File: src/rtl/riscv_pkg.sv
// Shared encodings for the EX-stage multiply/divide sequencer and the
// ALU control that steers M-type operations to it.
package riscv_pkg;

    localparam logic [1:0] MD_MUL   = 2'b00;
    localparam logic [1:0] MD_MULHU = 2'b01;
    localparam logic [1:0] MD_DIVU  = 2'b10;
    localparam logic [1:0] MD_REMU  = 2'b11;

    typedef enum logic [1:0] {
        S_IDLE = 2'b00,
        S_RUN  = 2'b01,
        S_DONE = 2'b10
    } md_state_e;

    // M-type Fun6 codes as decoded by the ALU control unit
    localparam logic [5:0] F6_MUL   = 6'b001000;
    localparam logic [5:0] F6_MULHU = 6'b001001;
    localparam logic [5:0] F6_DIVU  = 6'b001010;
    localparam logic [5:0] F6_REMU  = 6'b001011;

    function automatic logic fun6_is_md(input logic [5:0] fun6);
        return (fun6 == F6_MUL) || (fun6 == F6_MULHU) ||
               (fun6 == F6_DIVU) || (fun6 == F6_REMU);
    endfunction

    function automatic logic [1:0] fun6_to_md_op(input logic [5:0] fun6);
        logic [1:0] op;
        case (fun6)
            F6_MULHU: op = MD_MULHU;
            F6_DIVU:  op = MD_DIVU;
            F6_REMU:  op = MD_REMU;
            default:  op = MD_MUL;
        endcase
        return op;
    endfunction

endpackage

File: src/rtl/muldiv_seq_step.sv
// One combinational iteration of the shift-add multiply or the
// restoring divide; the sequencer feeds it back once per clock.
module md_step #(
    parameter int WIDTH = 32
) (
    input  logic [WIDTH-1:0] hi_rem,
    input  logic [WIDTH-1:0] lo_q,
    input  logic [WIDTH-1:0] opb,
    input  logic             is_div,
    output logic [WIDTH-1:0] hi_rem_nx,
    output logic [WIDTH-1:0] lo_q_nx
);

    logic [WIDTH:0]   sum;
    logic [WIDTH:0]   rem_sh;
    logic [WIDTH-1:0] q_sh;

    always_comb begin
        sum    = {1'b0, hi_rem} + {1'b0, (lo_q[0] ? opb : '0)};
        rem_sh = {hi_rem, lo_q[WIDTH-1]};
        q_sh   = {lo_q[WIDTH-2:0], 1'b0};
        if (is_div) begin
            // remainder after subtraction is below opb, so the low bits suffice
            if (rem_sh >= {1'b0, opb}) begin
                hi_rem_nx = rem_sh[WIDTH-1:0] - opb;
                lo_q_nx   = q_sh | WIDTH'(1);
            end else begin
                hi_rem_nx = rem_sh[WIDTH-1:0];
                lo_q_nx   = q_sh;
            end
        end else begin
            hi_rem_nx = sum[WIDTH:1];
            lo_q_nx   = {sum[0], lo_q[WIDTH-1:1]};
        end
    end

endmodule

File: src/rtl/muldiv_seq.sv
// Iterative unsigned MUL/MULHU/DIVU/REMU sequencer: WIDTH iterations per op,
// busy stalls the pipeline, done pulses once with the result.
module muldiv_seq
    import riscv_pkg::*;
#(
    parameter int WIDTH = 32,
    parameter int CNT_W = 6
) (
    input  logic             clk,
    input  logic             reset,
    input  logic             start,
    input  logic [1:0]       md_op,
    input  logic [WIDTH-1:0] opa,
    input  logic [WIDTH-1:0] opb,
    input  logic             flush,
    output logic             busy,
    output logic             done,
    output logic [WIDTH-1:0] result
);

    md_state_e        state, state_n;
    logic [WIDTH-1:0] hi, lo, b;
    logic [WIDTH-1:0] hi_nx, lo_nx;
    logic [1:0]       op;
    logic [CNT_W-1:0] cnt;
    logic             accept, div_zero, last;

    md_step #(.WIDTH(WIDTH)) u_step (
        .hi_rem    (hi),
        .lo_q      (lo),
        .opb       (b),
        .is_div    (op[1]),
        .hi_rem_nx (hi_nx),
        .lo_q_nx   (lo_nx)
    );

    assign accept   = (state == S_IDLE) && start && !flush;
    assign div_zero = md_op[1] && (opb == '0);
    assign last     = (cnt == CNT_W'(WIDTH - 1));
    assign busy     = (state == S_RUN);
    assign done     = (state == S_DONE);

    always_ff @(posedge clk or posedge reset) begin
        if (reset) state <= S_IDLE;
        else       state <= state_n;
    end

    always_comb begin
        state_n = state;
        case (state)
            S_IDLE:  if (accept) state_n = div_zero ? S_DONE : S_RUN;
            S_RUN:   if (flush) state_n = S_IDLE;
                     else if (last) state_n = S_DONE;
            S_DONE:  state_n = S_IDLE;
            default: state_n = S_IDLE;
        endcase
    end

    always_ff @(posedge clk or posedge reset) begin
        if (reset) begin
            hi     <= '0;
            lo     <= '0;
            b      <= '0;
            op     <= MD_MUL;
            cnt    <= '0;
            result <= '0;
        end else if (accept) begin
            if (div_zero) begin
                // RISC-V divide-by-zero: quotient all-ones, remainder = dividend
                result <= (md_op == MD_DIVU) ? '1 : opa;
            end else begin
                hi  <= '0;
                lo  <= opa;
                b   <= opb;
                op  <= md_op;
                cnt <= '0;
            end
        end else if (busy && !flush) begin
            hi  <= hi_nx;
            lo  <= lo_nx;
            cnt <= cnt + CNT_W'(1);
            // MULHU and REMU take the upper register, MUL and DIVU the lower
            if (last) result <= op[0] ? hi_nx : lo_nx;
        end
    end

endmodule

File: config.mk
export PLATFORM = asap7
export DESIGN_NAME = muldiv_seq
export DESIGN_NICKNAME = d
export VERILOG_FILES = /design/src/rtl/riscv_pkg.sv /design/src/rtl/muldiv_seq_step.sv /design/src/rtl/muldiv_seq.sv
export SDC_FILE = /design/constraint.sdc
export NUM_CORES = 1
export LEC_CHECK = 0
export BUFFER_PORTS_ARGS = -buffer_cell BUFx2_ASAP7_75t_R
export CELL_PAD_IN_SITES_DETAIL_PLACEMENT = 1
export CELL_PAD_IN_SITES_GLOBAL_PLACEMENT = 1
export CORE_MARGIN = 1
export CORE_UTILIZATION = 33
export CORNER = TC
export CTS_CLUSTER_DIAMETER = 10
export DETAILED_ROUTE_END_ITERATION = 8
export GPL_TIMING_DRIVEN = 0
export PLACE_DENSITY_LB_ADDON = 0.1
export SYNTH_ARGS = -nofsm -noshare
export SYNTH_HDL_FRONTEND = slang
export SYNTH_SLANG_ARGS = --single-unit
File: constraint.sdc
# times in ps, capacitances in fF
create_clock -name clk -period 780 [get_ports clk]
set_input_delay 39 -clock clk [delete_from_list [all_inputs] [get_ports clk]]
set_output_delay 39 -clock clk [all_outputs]
set_load 5 [all_outputs]
* Word-level counts from Yosys, hierarchy flattened
Index checks and enable logic that the tools add are counted.
W data, S select, Z words.
** Word-level totals
- Register bits :: 138
- Bits of input ports :: 70
- Output and inout bits :: 34
- Word-level logic and storage cells :: 58
** Operators by class
- $add $sub $neg :: 3
- Magnitude comparators :: 1
- Equal/unequal tests :: 8
- Mux-type cells :: 25
- Bitwise logic cells :: 1
- Reductions and logical operators :: 13
** Operators with widths (count)
- $mux W32 :: 16
- $add A32 B32 Y33 :: 1
- $ge A33 B32 Y1 :: 1
- $logic_not A32 Y1 :: 1
- $sub A32 B32 Y32 :: 1
- $mux W6 :: 3
- $mux W2 :: 4
- $add A6 B1 Y6 const B :: 1
- $eq A6 B5 Y1 const B :: 1
- $reduce_and A2 Y1 :: 3
- $eq A2 B2 Y1 const B :: 2
- $logic_and A1 B1 Y1 :: 4
- $ne A2 B2 Y1 const B :: 2
- $pmux W2 S2 :: 1
- $reduce_bool A2 Y1 :: 2
- $ne A3 B2 Y1 const B :: 1
- $reduce_and A3 Y1 :: 1
- $eq A2 B1 Y1 const B :: 1
- $logic_not A2 Y1 :: 1
- $ne A2 B1 Y1 const B :: 1
- $logic_not A1 Y1 :: 1
- $mux W1 :: 1
- $not A1 Y1 :: 1

* Logic depth before layout (Yosys ltp)
Gate-level depths: netlist of run 1.
- Depth in word-level cells :: 7
- Depth in mapped cells :: 19

* By module
From an unflattened synthesis of run 1, not the netlist that was laid out.
** Unflattened totals
- Cells, all modules :: 1682
- Area total of the unflattened synthesis :: 204.762 µm²
** By module, submodules not included
- muldiv_seq :: times used 1, cells each 740, area an instance 104.305 µm²
- md_step :: times used 1, cells each 942, area an instance 100.456 µm²

* Worst setup path before layout of run 1
Ideal clock, no wire load.
- Path kind :: reg2reg
- Start :: register lo[0]
- End :: register result[29]
- Library setup time :: 8.4 ps
- Data arrival time :: 643.2 ps
- Data required time :: 771.6 ps
- Setup slack :: 128.5 ps
- Stages on the path, launching flop included :: 20
- Buffers on the path :: 6
- Clock period less this slack :: 651.5 ps
- Cell sequence :: DFFASRHQNx1 -> BUFx3 -> BUFx2 -> BUFx2 -> BUFx2 -> BUFx2 -> BUFx2 -> OR2x2 -> FAx1 -> NAND2x1 -> MAJx2 -> OA22x2 -> OA31x2 -> OA211x2 -> OA31x2 -> OA31x2 -> XOR2x2 -> AO211x2 -> NOR2x1 -> OA21x2
** On the way
- Word-level cells in the longest chain between the ends :: 7
** Ends and longest elaborated chain
- start: declaration :: RTL line muldiv_seq.sv:22 : logic [WIDTH-1:0] hi, lo, b;
- start signal: assignment :: RTL line muldiv_seq.sv:73 : lo <= opa;
- start signal: assignment :: RTL line muldiv_seq.sv:80 : lo <= lo_nx;
- $mux W32 :: RTL line muldiv_seq_step.sv:19 : sum = {1'b0, hi_rem} + {1'b0, (lo_q[0] ? opb : '0)};
- $add A32 B32 Y33 :: RTL line muldiv_seq_step.sv:19
- $mux W32 :: RTL line muldiv_seq_step.sv:22 : if (is_div) begin
- $mux W32 (2 in a row) :: RTL line muldiv_seq.sv:83 : if (last) result <= op[0] ? hi_nx : lo_nx;
- $mux W32 :: RTL line muldiv_seq.sv:78 : end else if (busy && !flush) begin
- $mux W32 :: RTL line muldiv_seq.sv:67 : end else if (accept) begin
- end signal: assignment :: RTL line muldiv_seq.sv:70 : result <= (md_op == MD_DIVU) ? '1 : opa;
- end signal: assignment :: RTL line muldiv_seq.sv:83
- end: declaration :: RTL line muldiv_seq.sv:18 : output logic [WIDTH-1:0] result
No other way between the ends. The select of a mux whose other input is x is not followed.
A chain may end at the register's enable or synchronous reset.

* Final worst setup path of run 1
- Start :: register lo[0]
- End :: register result[21]
Same word-level chain as after synthesis.

==> results of run 1 <==
==> report_power, final <==
group / internal [mW] / switching [mW]
sequential: 0.309 / 0.0648
combinational: 0.697 / 0.778
clock: 0.163 / 0.124
==> repair_timing <==
item                                    4_1_cts  5_1_grt
hold buffers                                 98        2
gates cloned                                  0        0
endpoints found under the setup margin       12        4
endpoints found under the hold margin        91        2
setup buffers                                 0        2
gates resized for setup                       1        0
==> cells by family (layout without fill, tap and decap cells) <==
group,Yosys count,in the layout,share of synthesized area
AO/OA/AOI/OAI,595,595,0.313
XOR/XNOR,155,155,0.119
buffers and inverters,271,510,0.0843
flip-flops,138,138,0.247
other,1,138,0.000206
AND/OR/NAND/NOR,507,507,0.215
adder cells (fa/ha/maj),36,36,0.0230
==> how the worst max path moves through the flow <==
stage	from	to	slack, ps	depth (start not counted)
floorplan	lo[0]	result[29]	128	19
global placement	lo[0]	result[21]	-39	18
detailed placement	lo[0]	result[21]	-38	18
CTS	lo[0]	result[21]	8	17
global route	lo[0]	result[21]	0.8	18
finish	lo[0]	result[21]	13	18
==> per-layer routing <==
metal  track usage  routed length [um]  vias to the layer above
M7               0                   2                        -
M5          0.0195                 115                        2
M1               -                   -                     6504
M3           0.271                4020                      964
M2           0.295                3220                    10900
M4          0.0252                 513                      105
M6               0                   0                        2
==> critical path, cell delays in order (launching register included) <==
cell and delay, ps:
DFFASRHQNx1_ASAP7_75t_R 54, BUFx3_ASAP7_75t_R 25, BUFx3_ASAP7_75t_R 33, BUFx2_ASAP7_75t_R 42, BUFx3_ASAP7_75t_R 52, BUFx2_ASAP7_75t_R 52
BUFx2_ASAP7_75t_R 53, OR2x2_ASAP7_75t_R 38, FAx1_ASAP7_75t_R 34, NAND2x1_ASAP7_75t_R 23, MAJx2_ASAP7_75t_R 26, OA22x2_ASAP7_75t_R 28
OA31x2_ASAP7_75t_R 40, OA211x2_ASAP7_75t_R 38, OA31x2_ASAP7_75t_R 40, XNOR2x2_ASAP7_75t_R 41, AO221x1_ASAP7_75t_R 44, OA211x2_ASAP7_75t_R 39
OA22x2_ASAP7_75t_R 26
==> sequential cells by signal, indices dropped and copies added (netlist names) <==
name    count
b          32
hi         32
lo         32
result     32
cnt         6
op          2
state       2
==> placed cells by master, fill, tap and decap left out, types with 4 or more instances in the layout <==
master                   instances
AND2x2_ASAP7_75t_R             118
OA211x2_ASAP7_75t_R             91
OR4x1_ASAP7_75t_R               32
BUFx16f_ASAP7_75t_R             17
OR5x1_ASAP7_75t_R                5
OA31x2_ASAP7_75t_R               8
DFFASRHQNx1_ASAP7_75t_R        138
AOI211x1_ASAP7_75t_R             4
TIEHIx1_ASAP7_75t_R            138
AO21x1_ASAP7_75t_R             200
OA21x2_ASAP7_75t_R             114
BUFx3_ASAP7_75t_R               15
AO221x1_ASAP7_75t_R             32
OAI22x1_ASAP7_75t_R              7
XNOR2x1_ASAP7_75t_R             21
AND3x1_ASAP7_75t_R              40
NOR2x1_ASAP7_75t_R              56
OR2x2_ASAP7_75t_R               43
XOR2x2_ASAP7_75t_R              12
INVx3_ASAP7_75t_R                4
BUFx6f_ASAP7_75t_R               8
AOI21x1_ASAP7_75t_R             39
INVx1_ASAP7_75t_R              112
XNOR2x2_ASAP7_75t_R            122
MAJx2_ASAP7_75t_R               34
OAI21x1_ASAP7_75t_R             37
AO22x1_ASAP7_75t_R              18
OR3x1_ASAP7_75t_R               59
AO32x1_ASAP7_75t_R              10
INVx2_ASAP7_75t_R                9
INVx5_ASAP7_75t_R                4
OA22x2_ASAP7_75t_R              16
BUFx4f_ASAP7_75t_R               9
AND4x1_ASAP7_75t_R              12
BUFx2_ASAP7_75t_R              315
NAND2x1_ASAP7_75t_R            135
==> layout make-up <==
type | instances | area (um^2) | share of cell area
Tap cell | 233 | 6.79 | 0.0273
Sequential cell | 138 | 52.3 | 0.210
Tie cell | 138 | 6.04 | 0.0242
Multi-Input combinational cell | 1293 | 142 | 0.569
Buffer | 145 | 12.1 | 0.0487
Inverter | 125 | 5.73 | 0.0230
Timing Repair Buffer | 208 | 16.2 | 0.0649
Clock inverter | 14 | 2.58 | 0.0104
Clock buffer | 18 | 5.51 | 0.0221
==> results.txt, run 1 <==
----------------------------------------------------
[Critical path]
  Critical R2R Launch ... lo[0]
  Crit-path max FO ... 19
  Required @ worst endpoint ... 854 ps
  Critical path type ... flop to flop
  Critical Path Start Type ... flop
  Number of cells on the worst reg-to-reg path ... 18
  Data arrival at the endpoint of the critical path ... 841 ps
  Destination of the worst register-to-register timing path ... result[21]
  Setup slack, reg-to-reg ... 13 ps
  Critical path endpoint category ... flop

[Timing]
  Achievable clock frequency ... 1.30 GHz
  Clock Skews ... 7.64 ps
  Period Utilization, post-route ... 0.983
  Number of hold violations in the final report ... 0
  Fin worst setup slack ... 13.0 ps
  Worst hold slack after final layout ... 2.93 ps
  Max-slew violation count ... 0
  Headroom to the max-slew limit ... 0.664
  Final setup violation count ... 0
  Tmin final ... 767 ps
  Final total negative setup slack ... 0 ps
  Worst-Margin Slew ... 108 ps
  Setup repair after global routing missed its margin ... false

[Detailed routing]
  Post-detailed-route wirelength per cell ... 3.40 um
  Post-detailed-route via-to-cell ratio ... 8.01
  DRT Wirelength ... 7870 um
  DRC errors left ... 0
  Number of vias in the routed layout ... 18500
  Post-route antenna net violation count ... 0
  1st-iter DRT viols ... 430
  Initial DRT Pass Iterations ... 4

[Final layout]
  Net count of the finished layout ... 2138
  Syn-to-layout area delta ... 17.5%
  Proportion of layout cells with a drive suffix above 1 ... 0.467
  Antenna Diode Count ... 0
  Filler-free cell count of the finished design ... 2312
  Area of all placed cells without fillers ... 249 um^2
  Layout filler cell count ... 4074
  Share of the core filled with cells ... 0.392

[Power and ir drop]
  PnR Total Power ... 2.14 mW
  Power Density ... 8570 mW/mm^2
  Leakage power ... 206 nW
  Worst ir drop on vdd ... 3090 uV

[Logic synthesis]
  Mean Syn Cell Area ... 0.125 um^2
  Sequential-to-total area share from yosys stat ... 0.247
  Main area contributors after synthesis ... DFFASRHQNx1_ASAP7_75t_R, XNOR2x2_ASAP7_75t_R, AO21x1_ASAP7_75t_R
  Post-Synthesis Cells ... 1703
  Yosys top cell by area ... DFFASRHQNx1_ASAP7_75t_R
  Distinct cell type count after synthesis ... 49
  Primary flip-flop cell chosen by synthesis mapping ... DFFASRHQNx1_ASAP7_75t_R
  Leading cell types by count after synthesis ... AO21x1_ASAP7_75t_R, DFFASRHQNx1_ASAP7_75t_R, NAND2x1_ASAP7_75t_R, XNOR2x2_ASAP7_75t_R, AND2x2_ASAP7_75t_R
  Number of synthesized register bits ... 138
  Top-count cell post-synth ... AO21x1_ASAP7_75t_R
  Share of Yosys cell area claimed by the top area cell type ... 0.247
  Post-Synthesis Cell Area ... 212 um^2
  Ys async rst share ... 1.00
  Number of warning messages in the yosys log ... 1

[Floorplanning]
  Die height ... 27.4 um
  Core footprint ... 636 um^2
  Horizontal extent of the die ... 27.4 um
  Initial standard-cell utilization of the core ... 0.334
  Die footprint ... 748 um^2
  Count of boundary I/O pins ... 104
  Number of rows in the core area ... 93

[Placed design]
  Post-detail-place hpwl ... 6160 um
  Routability Congestion ... 0.611
  Placed instance area ... 234 um^2
  Number of placed instances with taps included ... 2179
  Buffers added on ports ... 103
  Worst setup slack before clock tree synthesis ... -38.3 ps

[Hold path]
  Min-delay src ... opb[18]
  Hold-critical path endpoint ... b[18]
  Hold Crit Depth ... 3
  Worst min-delay path class ... input pin to flop

[GRT]
  Vias in the first global route ... 16600
  First-pass GRT wire length ... 11000 um
  Pin count of the biggest net entering global routing ... 50
  Overall routing resource usage ... 0.126
  Remaining Overflow, GRT ... 0

[Clocking]
  Number of buffers inserted during clock tree synthesis ... 17
  Depth of the CTS H-tree ... 4
  Clock-pin slew on the worst setup and hold paths ... 16 ps
  Clock sink count ... 138
  CTS Root Cell ... BUFx8_ASAP7_75t_R
  Clock tree from TritonCTS ... built
  Clock network latency to the later pin of the worst-skew pair ... 84 ps
  Buffer depth of the longest clock path ... 2

[Status]
  Status ... finished clean

[Flow run]
  Max_cap viols ... 0

----------------------------------------------------
No activity file was read; power rests on OpenSTA's default activity.
==> inputs of run 2 (changes only) <==
Settings changed: CTS_BUF_LIST set to BUFx16f_ASAP7_75t_R, GPL_TIMING_DRIVEN 0 to not set.
Clock period 780 ps to 678 ps, I/O delays scaled along.
==> run 2 against run 1 <==
Final cell count decreased by 8.5%. First-iteration DRC count decreased by 1.2%. Register-to-register slack improved by 110 ps. Combinational power about the same. Clock-buffer cell count down 1. Clock power rose by 6%. Critical endpoint unchanged. Largest cell class unchanged.
==> results.txt, run 2 (synthesis results as in run 1) <==
----------------------------------------------------
[Final layout]
  Area of the multi-input gates ... 142 um^2 (about the same)
  Proportion of layout cells with a drive suffix above 1 ... 0.411 (-0.0558)
  Syn-to-layout area delta ... 9.04%
  Most frequent cells in the layout ... AO21x1_ASAP7_75t_R, DFFASRHQNx1_ASAP7_75t_R, TIEHIx1_ASAP7_75t_R, BUFx2_ASAP7_75t_R, NAND2x1_ASAP7_75t_R
  Layout filler cell count ... 3884 (-4.7%)
  Antenna Diode Count ... 0 (unchanged)
  FF/Latch Area ... 52.3 um^2 (unchanged)
  Net count of the finished layout ... 1942 (-9.2%)
  Most common cell after layout, fill and taps aside ... AO21x1_ASAP7_75t_R

[GRT]
  Vias in the first global route ... 15500 (-6.6%)
  Remaining Overflow, GRT ... 0 (unchanged)
  Pin count of the biggest net entering global routing ... 114 (+130%)
  Overall routing resource usage ... 0.108 (-0.0186)
  First-pass GRT wire length ... 9660 um (-12%)

[Detailed routing]
  Post-detailed-route wirelength per cell ... 3.18 um (-6.7%)
  DRT Wirelength ... 6720 um (-15%)
  DRC errors left ... 0 (unchanged)
  Post-detailed-route via-to-cell ratio ... 8.09 (+1.0%)
  Initial DRT Pass Iterations ... 5 (+1)
  1st-iter DRT viols ... 425 (-1.2%)
  Post-route antenna net violation count ... 0 (unchanged)
  Number of vias in the routed layout ... 17100 (-7.6%)

[Power and ir drop]
  Share of power burned in combinational logic ... 0.642 (-0.049)
  Power Density ... 9980 mW/mm^2 (+17%)
  Proportion of power drawn by the clock network ... 0.131 (-0.003)
  Leakage power ... 184 nW (-11%)
  Switching power of the nets ... 1.03 mW (+6.8%)
  Switching power as a share of total power ... 0.447 (-0.00592)
  Worst ir drop on vdd ... 2900 uV (-6.0%)
  Internal power contribution ... 1.28 mW (+9.3%)
  Fraction of power consumed by sequential logic ... 0.227 (+0.052)

[Timing]
  Achievable clock frequency ... 1.79 GHz (+38%)
  Worst hold slack after final layout ... 8.92 ps (+6.00 ps)
  Final setup violation count ... 0 (unchanged)
  Final total negative setup slack ... 0 ps (unchanged)
  Period Utilization, post-route ... 0.822 (-0.161)
  Headroom to the max-slew limit ... 0.108 (-0.556)
  Max-slew violation count ... 0 (unchanged)
  Tmin final ... 557 ps (-210 ps)
  Worst-Margin Slew ... 285 ps (+178 ps)
  Number of hold violations in the final report ... 0 (unchanged)
  Clock Skews ... 8.78 ps (+1.14 ps)
  Setup repair after global routing missed its margin ... false

[Floorplanning]
  Die height ... 27.4 um (unchanged)
  Horizontal extent of the die ... 27.4 um (unchanged)
  Die footprint ... 748 um^2 (unchanged)
  Initial standard-cell utilization of the core ... 0.334 (unchanged)
  Core footprint ... 636 um^2 (unchanged)
  Number of rows in the core area ... 93 (unchanged)
  Count of boundary I/O pins ... 104 (unchanged)

[Critical path]
  Delay-heaviest family, CP ... compound AO/OA/AOI/OAI gates
  Critical path endpoint category ... flop
  Cells along the critical path ... BUFx6f -> NOR2x1 -> XNOR2x2 -> NAND2x1 -> OR3x1 -> AND3x1 -> OA211x2 -> OA31x2 -> XNOR2x2 -> AO221x1 -> OA211x2 -> OA22x2
  Critical R2R Launch ... lo[0]
  Required @ worst endpoint ... 734 ps (-121 ps)
  Critical Path Start Type ... flop
  Critical Path Max Stage Delay ... 81 ps (+27 ps)
  Crit-path max FO ... 65 (+46)
  Critical path type ... flop to flop
  Number of buffers and inverters on the critical path ... 1 (-5)
  Launching element of the worst setup path ... lo[0]
  Crit-path slowest cell ... DFFASRHQNx1_ASAP7_75t_R
  Data arrival at the endpoint of the critical path ... 613 ps (-229 ps)

[Clocking]
  CTS Root Cell ... BUFx16f_ASAP7_75t_R
  Buffer depth of the longest clock path ... 2 (unchanged)
  Clock sink count ... 138 (unchanged)
  Depth of the CTS H-tree ... 4 (unchanged)
  Number of buffers inserted during clock tree synthesis ... 17 (unchanged)
  Clock-pin slew on the worst setup and hold paths ... 14 ps (-2 ps)
  Clock network latency to the later pin of the worst-skew pair ... 65 ps (-19 ps)
  Clock tree from TritonCTS ... built

[Status]
  Status ... finished clean

[Hold path]
  Worst min-delay path class ... input pin to asynchronous set/reset pin

[Placed design]
  Buffers added on ports ... 103 (unchanged)
  Post-detail-place hpwl ... 4900 um (-20%)
  Routability Congestion ... 0.583 (-4.5%)

[Flow run]
  Max_cap viols ... 0 (unchanged)

----------------------------------------------------
run 2: worst min-delay path, stage by stage:
cell,delay [ps]
BUFx2_ASAP7_75t_R,15
BUFx2_ASAP7_75t_R,20
INVx4_ASAP7_75t_R,44
run 2: routing by layer:
metal  track usage  vias up  wire [um]
M7               0        -          0
M6               0        0          0
M5          0.0172        0         86
M4          0.0182       83        385
M3           0.216      734       3250
M2           0.273    10200       2990
M1               -     6111          -
run 2: worst paths after layout:
path	endpoint	slack (ps)	cells after the start
setup / recovery	result[21]	121	12
hold / removal	result[20]	9	3
setup reg to reg	result[21]	121	12
hold reg to reg	lo[30]	59	1
max in group asynchronous	hi[10]	519	4
min in group clk	lo[20]	10	3
run 2: power groups by stage:
stage	registers [mW]	logic, mW	clock network, mW
floorplan	0.423	1.39	0
detailed placement	0.527	1.47	0
global route	0.535	1.54	0.316
global placement	0.528	1.47	0
CTS	0.525	1.48	0.307
finish	0.524	1.48	0.303
run 2: area by class of cell:
| class | count | area share |
|---|---|---|
| well taps | 233 | 0.0294 |
| multi-input cells | 1293 | 0.613 |
| repair buffers | 157 | 0.0520 |
| flip-flops and latches | 138 | 0.226 |
| clock inverters | 14 | 0.00454 |
| tie cells | 138 | 0.0261 |
| clock buffers | 17 | 0.0236 |
| inverters | 125 | 0.0248 |
run 2: what timing repair did:
action	4_1_cts	5_1_grt
setup buffers	0	0
hold endpoints to repair	47	0
hold buffers	34	0
gates resized for setup	0	0
run 2: through the flow:
stage | worst slack (ps) | cell area, um^2 | total power, mW | instances | utilization
after global placement | 118 | 222 | 1.99 | 2050 | 0.350
after floorplan | 26.5 | 218 | 1.81 | 1840 | -
after global routing | 107 | 231 | 2.40 | 2115 | 0.364
after detailed placement | 118 | 222 | 2.00 | 2050 | 0.350
final | 121 | 231 | 2.31 | 2115 | 0.364
after CTS | 123 | 231 | 2.31 | 2115 | 0.364
==> inputs of run 3 (changes only) <==
Clock period 678 ps to 455 ps, I/O delays scaled along.
==> run 3 against run 2 <==
Final cell count grew 16%. Largest cell class unchanged. Critical endpoint is now hi[11]. Register-to-register slack got worse by 150 ps. Via count increased by 8.5%. The flow now finishes with violations (setup timing).
==> results.txt, run 3 (synthesis results as in run 1) <==
----------------------------------------------------
[Clocking]
  CTS Root Cell ... BUFx16f_ASAP7_75t_R
  Depth of the CTS H-tree ... 4 (unchanged)
  Number of buffers inserted during clock tree synthesis ... 17 (unchanged)
  Clock network latency to the later pin of the worst-skew pair ... 75 ps (+10 ps)
  Clock sink count ... 138 (unchanged)
  Clock-pin slew on the worst setup and hold paths ... 14 ps (about the same)
  Clock tree from TritonCTS ... built
  Buffer depth of the longest clock path ... 2 (unchanged)

[Critical path]
  Data arrival at the endpoint of the critical path ... 527 ps (-86 ps)
  Required @ worst endpoint ... 494 ps (-240 ps)
  Critical Path Start Type ... flop
  Critical path type ... flop to flop
  Launching element of the worst setup path ... hi[19]
  Number of cells on the worst reg-to-reg path ... 14 (+2)
  Critical path endpoint category ... flop
  Crit-path max FO ... 16 (-75%)
  Critical R2R Launch ... hi[19]

[GRT]
  Vias in the first global route ... 17000 (+9.6%)
  First-pass GRT wire length ... 10400 um (+7.3%)
  Overall routing resource usage ... 0.115 (+0.00744)
  Remaining Overflow, GRT ... 0 (unchanged)
  Pin count of the biggest net entering global routing ... 81 (-29%)

[Final layout]
  Syn-to-layout area delta ... 24.1%
  Most frequent cells in the layout ... BUFx3_ASAP7_75t_R, AO21x1_ASAP7_75t_R, BUFx2_ASAP7_75t_R, DFFASRHQNx1_ASAP7_75t_R, TIEHIx1_ASAP7_75t_R
  Net count of the finished layout ... 2279 (+17%)
  Share of the core filled with cells ... 0.414 (+0.0503)
  Layout filler cell count ... 4184 (+7.7%)
  Most common cell after layout, fill and taps aside ... BUFx3_ASAP7_75t_R
  Area of all placed cells without fillers ... 263 um^2 (+14%)
  Antenna Diode Count ... 0 (unchanged)
  Proportion of layout cells with a drive suffix above 1 ... 0.505 (+0.0935)

[Timing]
  Setup repair after global routing missed its margin ... true
  Clock Skews ... 20.1 ps (+11.3 ps)
  Worst-Margin Slew ... 255 ps (-30.6 ps)
  Achievable clock frequency ... 2.05 GHz (+14%)
  Fin worst setup slack ... -33.6 ps (-154 ps)
  Number of hold violations in the final report ... 0 (unchanged)
  Period Utilization, post-route ... 1.07 (+0.252)
  Max-slew violation count ... 0 (unchanged)
  Tmin final ... 489 ps (-68.6 ps)
  Headroom to the max-slew limit ... 0.204 (+0.0955)
  Final setup violation count ... 62 (+62)

[Status]
  Violations in the final reports ... setup timing
  Status ... finished, violations left

[Placed design]
  Post-detail-place hpwl ... 5580 um (+14%)
  Routability Congestion ... 0.599 (+2.7%)
  Placed instance area ... 247 um^2 (+11%)
  Worst setup slack before clock tree synthesis ... -36.4 ps (-154 ps)
  Buffers added on ports ... 103 (unchanged)

[Detailed routing]
  Post-route antenna net violation count ... 0 (unchanged)
  Post-detailed-route via-to-cell ratio ... 7.57 (-6.4%)
  DRC errors left ... 0 (unchanged)
  DRT Wirelength ... 7160 um (+6.6%)
  1st-iter DRT viols ... 443 (+4.2%)
  Initial DRT Pass Iterations ... 4 (-1)
  Post-detailed-route wirelength per cell ... 2.92 um (-8.1%)
  Number of vias in the routed layout ... 18600 (+8.5%)

[Floorplanning]
  Initial standard-cell utilization of the core ... 0.334 (unchanged)
  Core footprint ... 636 um^2 (unchanged)
  Count of boundary I/O pins ... 104 (unchanged)
  Horizontal extent of the die ... 27.4 um (unchanged)
  Die height ... 27.4 um (unchanged)
  Die footprint ... 748 um^2 (unchanged)
  Number of rows in the core area ... 93 (unchanged)

[Power and ir drop]
  Leakage power ... 236 nW (+28%)
  Power Density ... 14700 mW/mm^2 (+48%)
  PnR Total Power ... 3.88 mW (+68%)
  Worst ir drop on vdd ... 4510 uV (+55%)

[Hold path]
  Worst min-delay path class ... input pin to asynchronous set/reset pin

[Flow run]
  Max_cap viols ... 0 (unchanged)

----------------------------------------------------
run 3: changes by cell type in the layout (fill, tap and decap cells not counted), sizes merged:
cell     previous run  this run
BUF               174       511
CKINVDC             0         1
INV               139       138
run 3: what timing repair did:
| action | in CTS | in global routing |
|---|---|---|
| endpoints found under the setup margin | 63 | 64 |
| cloned | 0 | 1 |
| pin swaps | 12 | 12 |
| hold buffers | 86 | 0 |
| setup buffers | 18 | 3 |
| hold endpoints to repair | 83 | 0 |
| gates resized for setup | 13 | 5 |
run 3: worst paths after layout:
kind	to	slack, ps
worst max register to register	hi[11]	-34
min in group clk	b[20]	5
worst min register to register	lo[30]	59
max in group asynchronous	hi[1]	288
worst max-delay path	hi[11]	-34
worst min-delay path	lo[25]	0.4
run 3: through the flow:
step	cells	TNS [ps]	hold slack (ps)
3_3_place_gp	2313	-656	51.2
4_1_cts	2448	-981	0.230
2_1_floorplan	1840	-1641	33.4
3_5_place_dp	2313	-859	51.3
6_report	2452	-1286	0.401
5_1_grt	2452	-1758	2.94
run 3: per-layer routing:
metal  vias up  share of wire  GRT usage  wire length [um]
M1        6784              -          -                 -
M2       10900           0.44      0.284              3130
M3         822           0.48      0.233              3470
M4          74          0.065     0.0259               466
M5           0          0.013     0.0160                92
M6           0              0          0                 0
M7           -              0          0                 0
run 3: area by class of cell:
cell class                      count  area, um^2  share of cell area
Timing Repair Buffer              494        43.3               0.164
Clock inverter                     14        1.46             0.00554
Inverter                          125        5.76              0.0219
Tie cell                          138        6.04              0.0229
Sequential cell                   138        52.3               0.199
Clock buffer                       17        5.45              0.0207
Tap cell                          233        6.79              0.0258
Multi-Input combinational cell   1293         142               0.540
run 3: power by group:
group          total (mW)  internal [mW]  switching [mW]
sequential          0.668          0.531           0.136
combinational        2.75           1.43            1.32
clock               0.463          0.270           0.193
total                3.88           2.24            1.65
run 3: critical path, cell delays in order (launching register included):
cell,delay (ps)
DFFASRHQNx1_ASAP7_75t_R,79
XNOR2x1_ASAP7_75t_R,32
AND2x2_ASAP7_75t_R,26
AO32x1_ASAP7_75t_R,33
AO221x1_ASAP7_75t_R,31
AO21x1_ASAP7_75t_R,22
AO222x2_ASAP7_75t_R,43
AND2x2_ASAP7_75t_R,21
AO21x2_ASAP7_75t_R,32
BUFx6f_ASAP7_75t_R,27
AND2x2_ASAP7_75t_R,27
XNOR2x1_ASAP7_75t_R,21
BUFx3_ASAP7_75t_R,19
OAI21x1_ASAP7_75t_R,11
AO21x1_ASAP7_75t_R,27
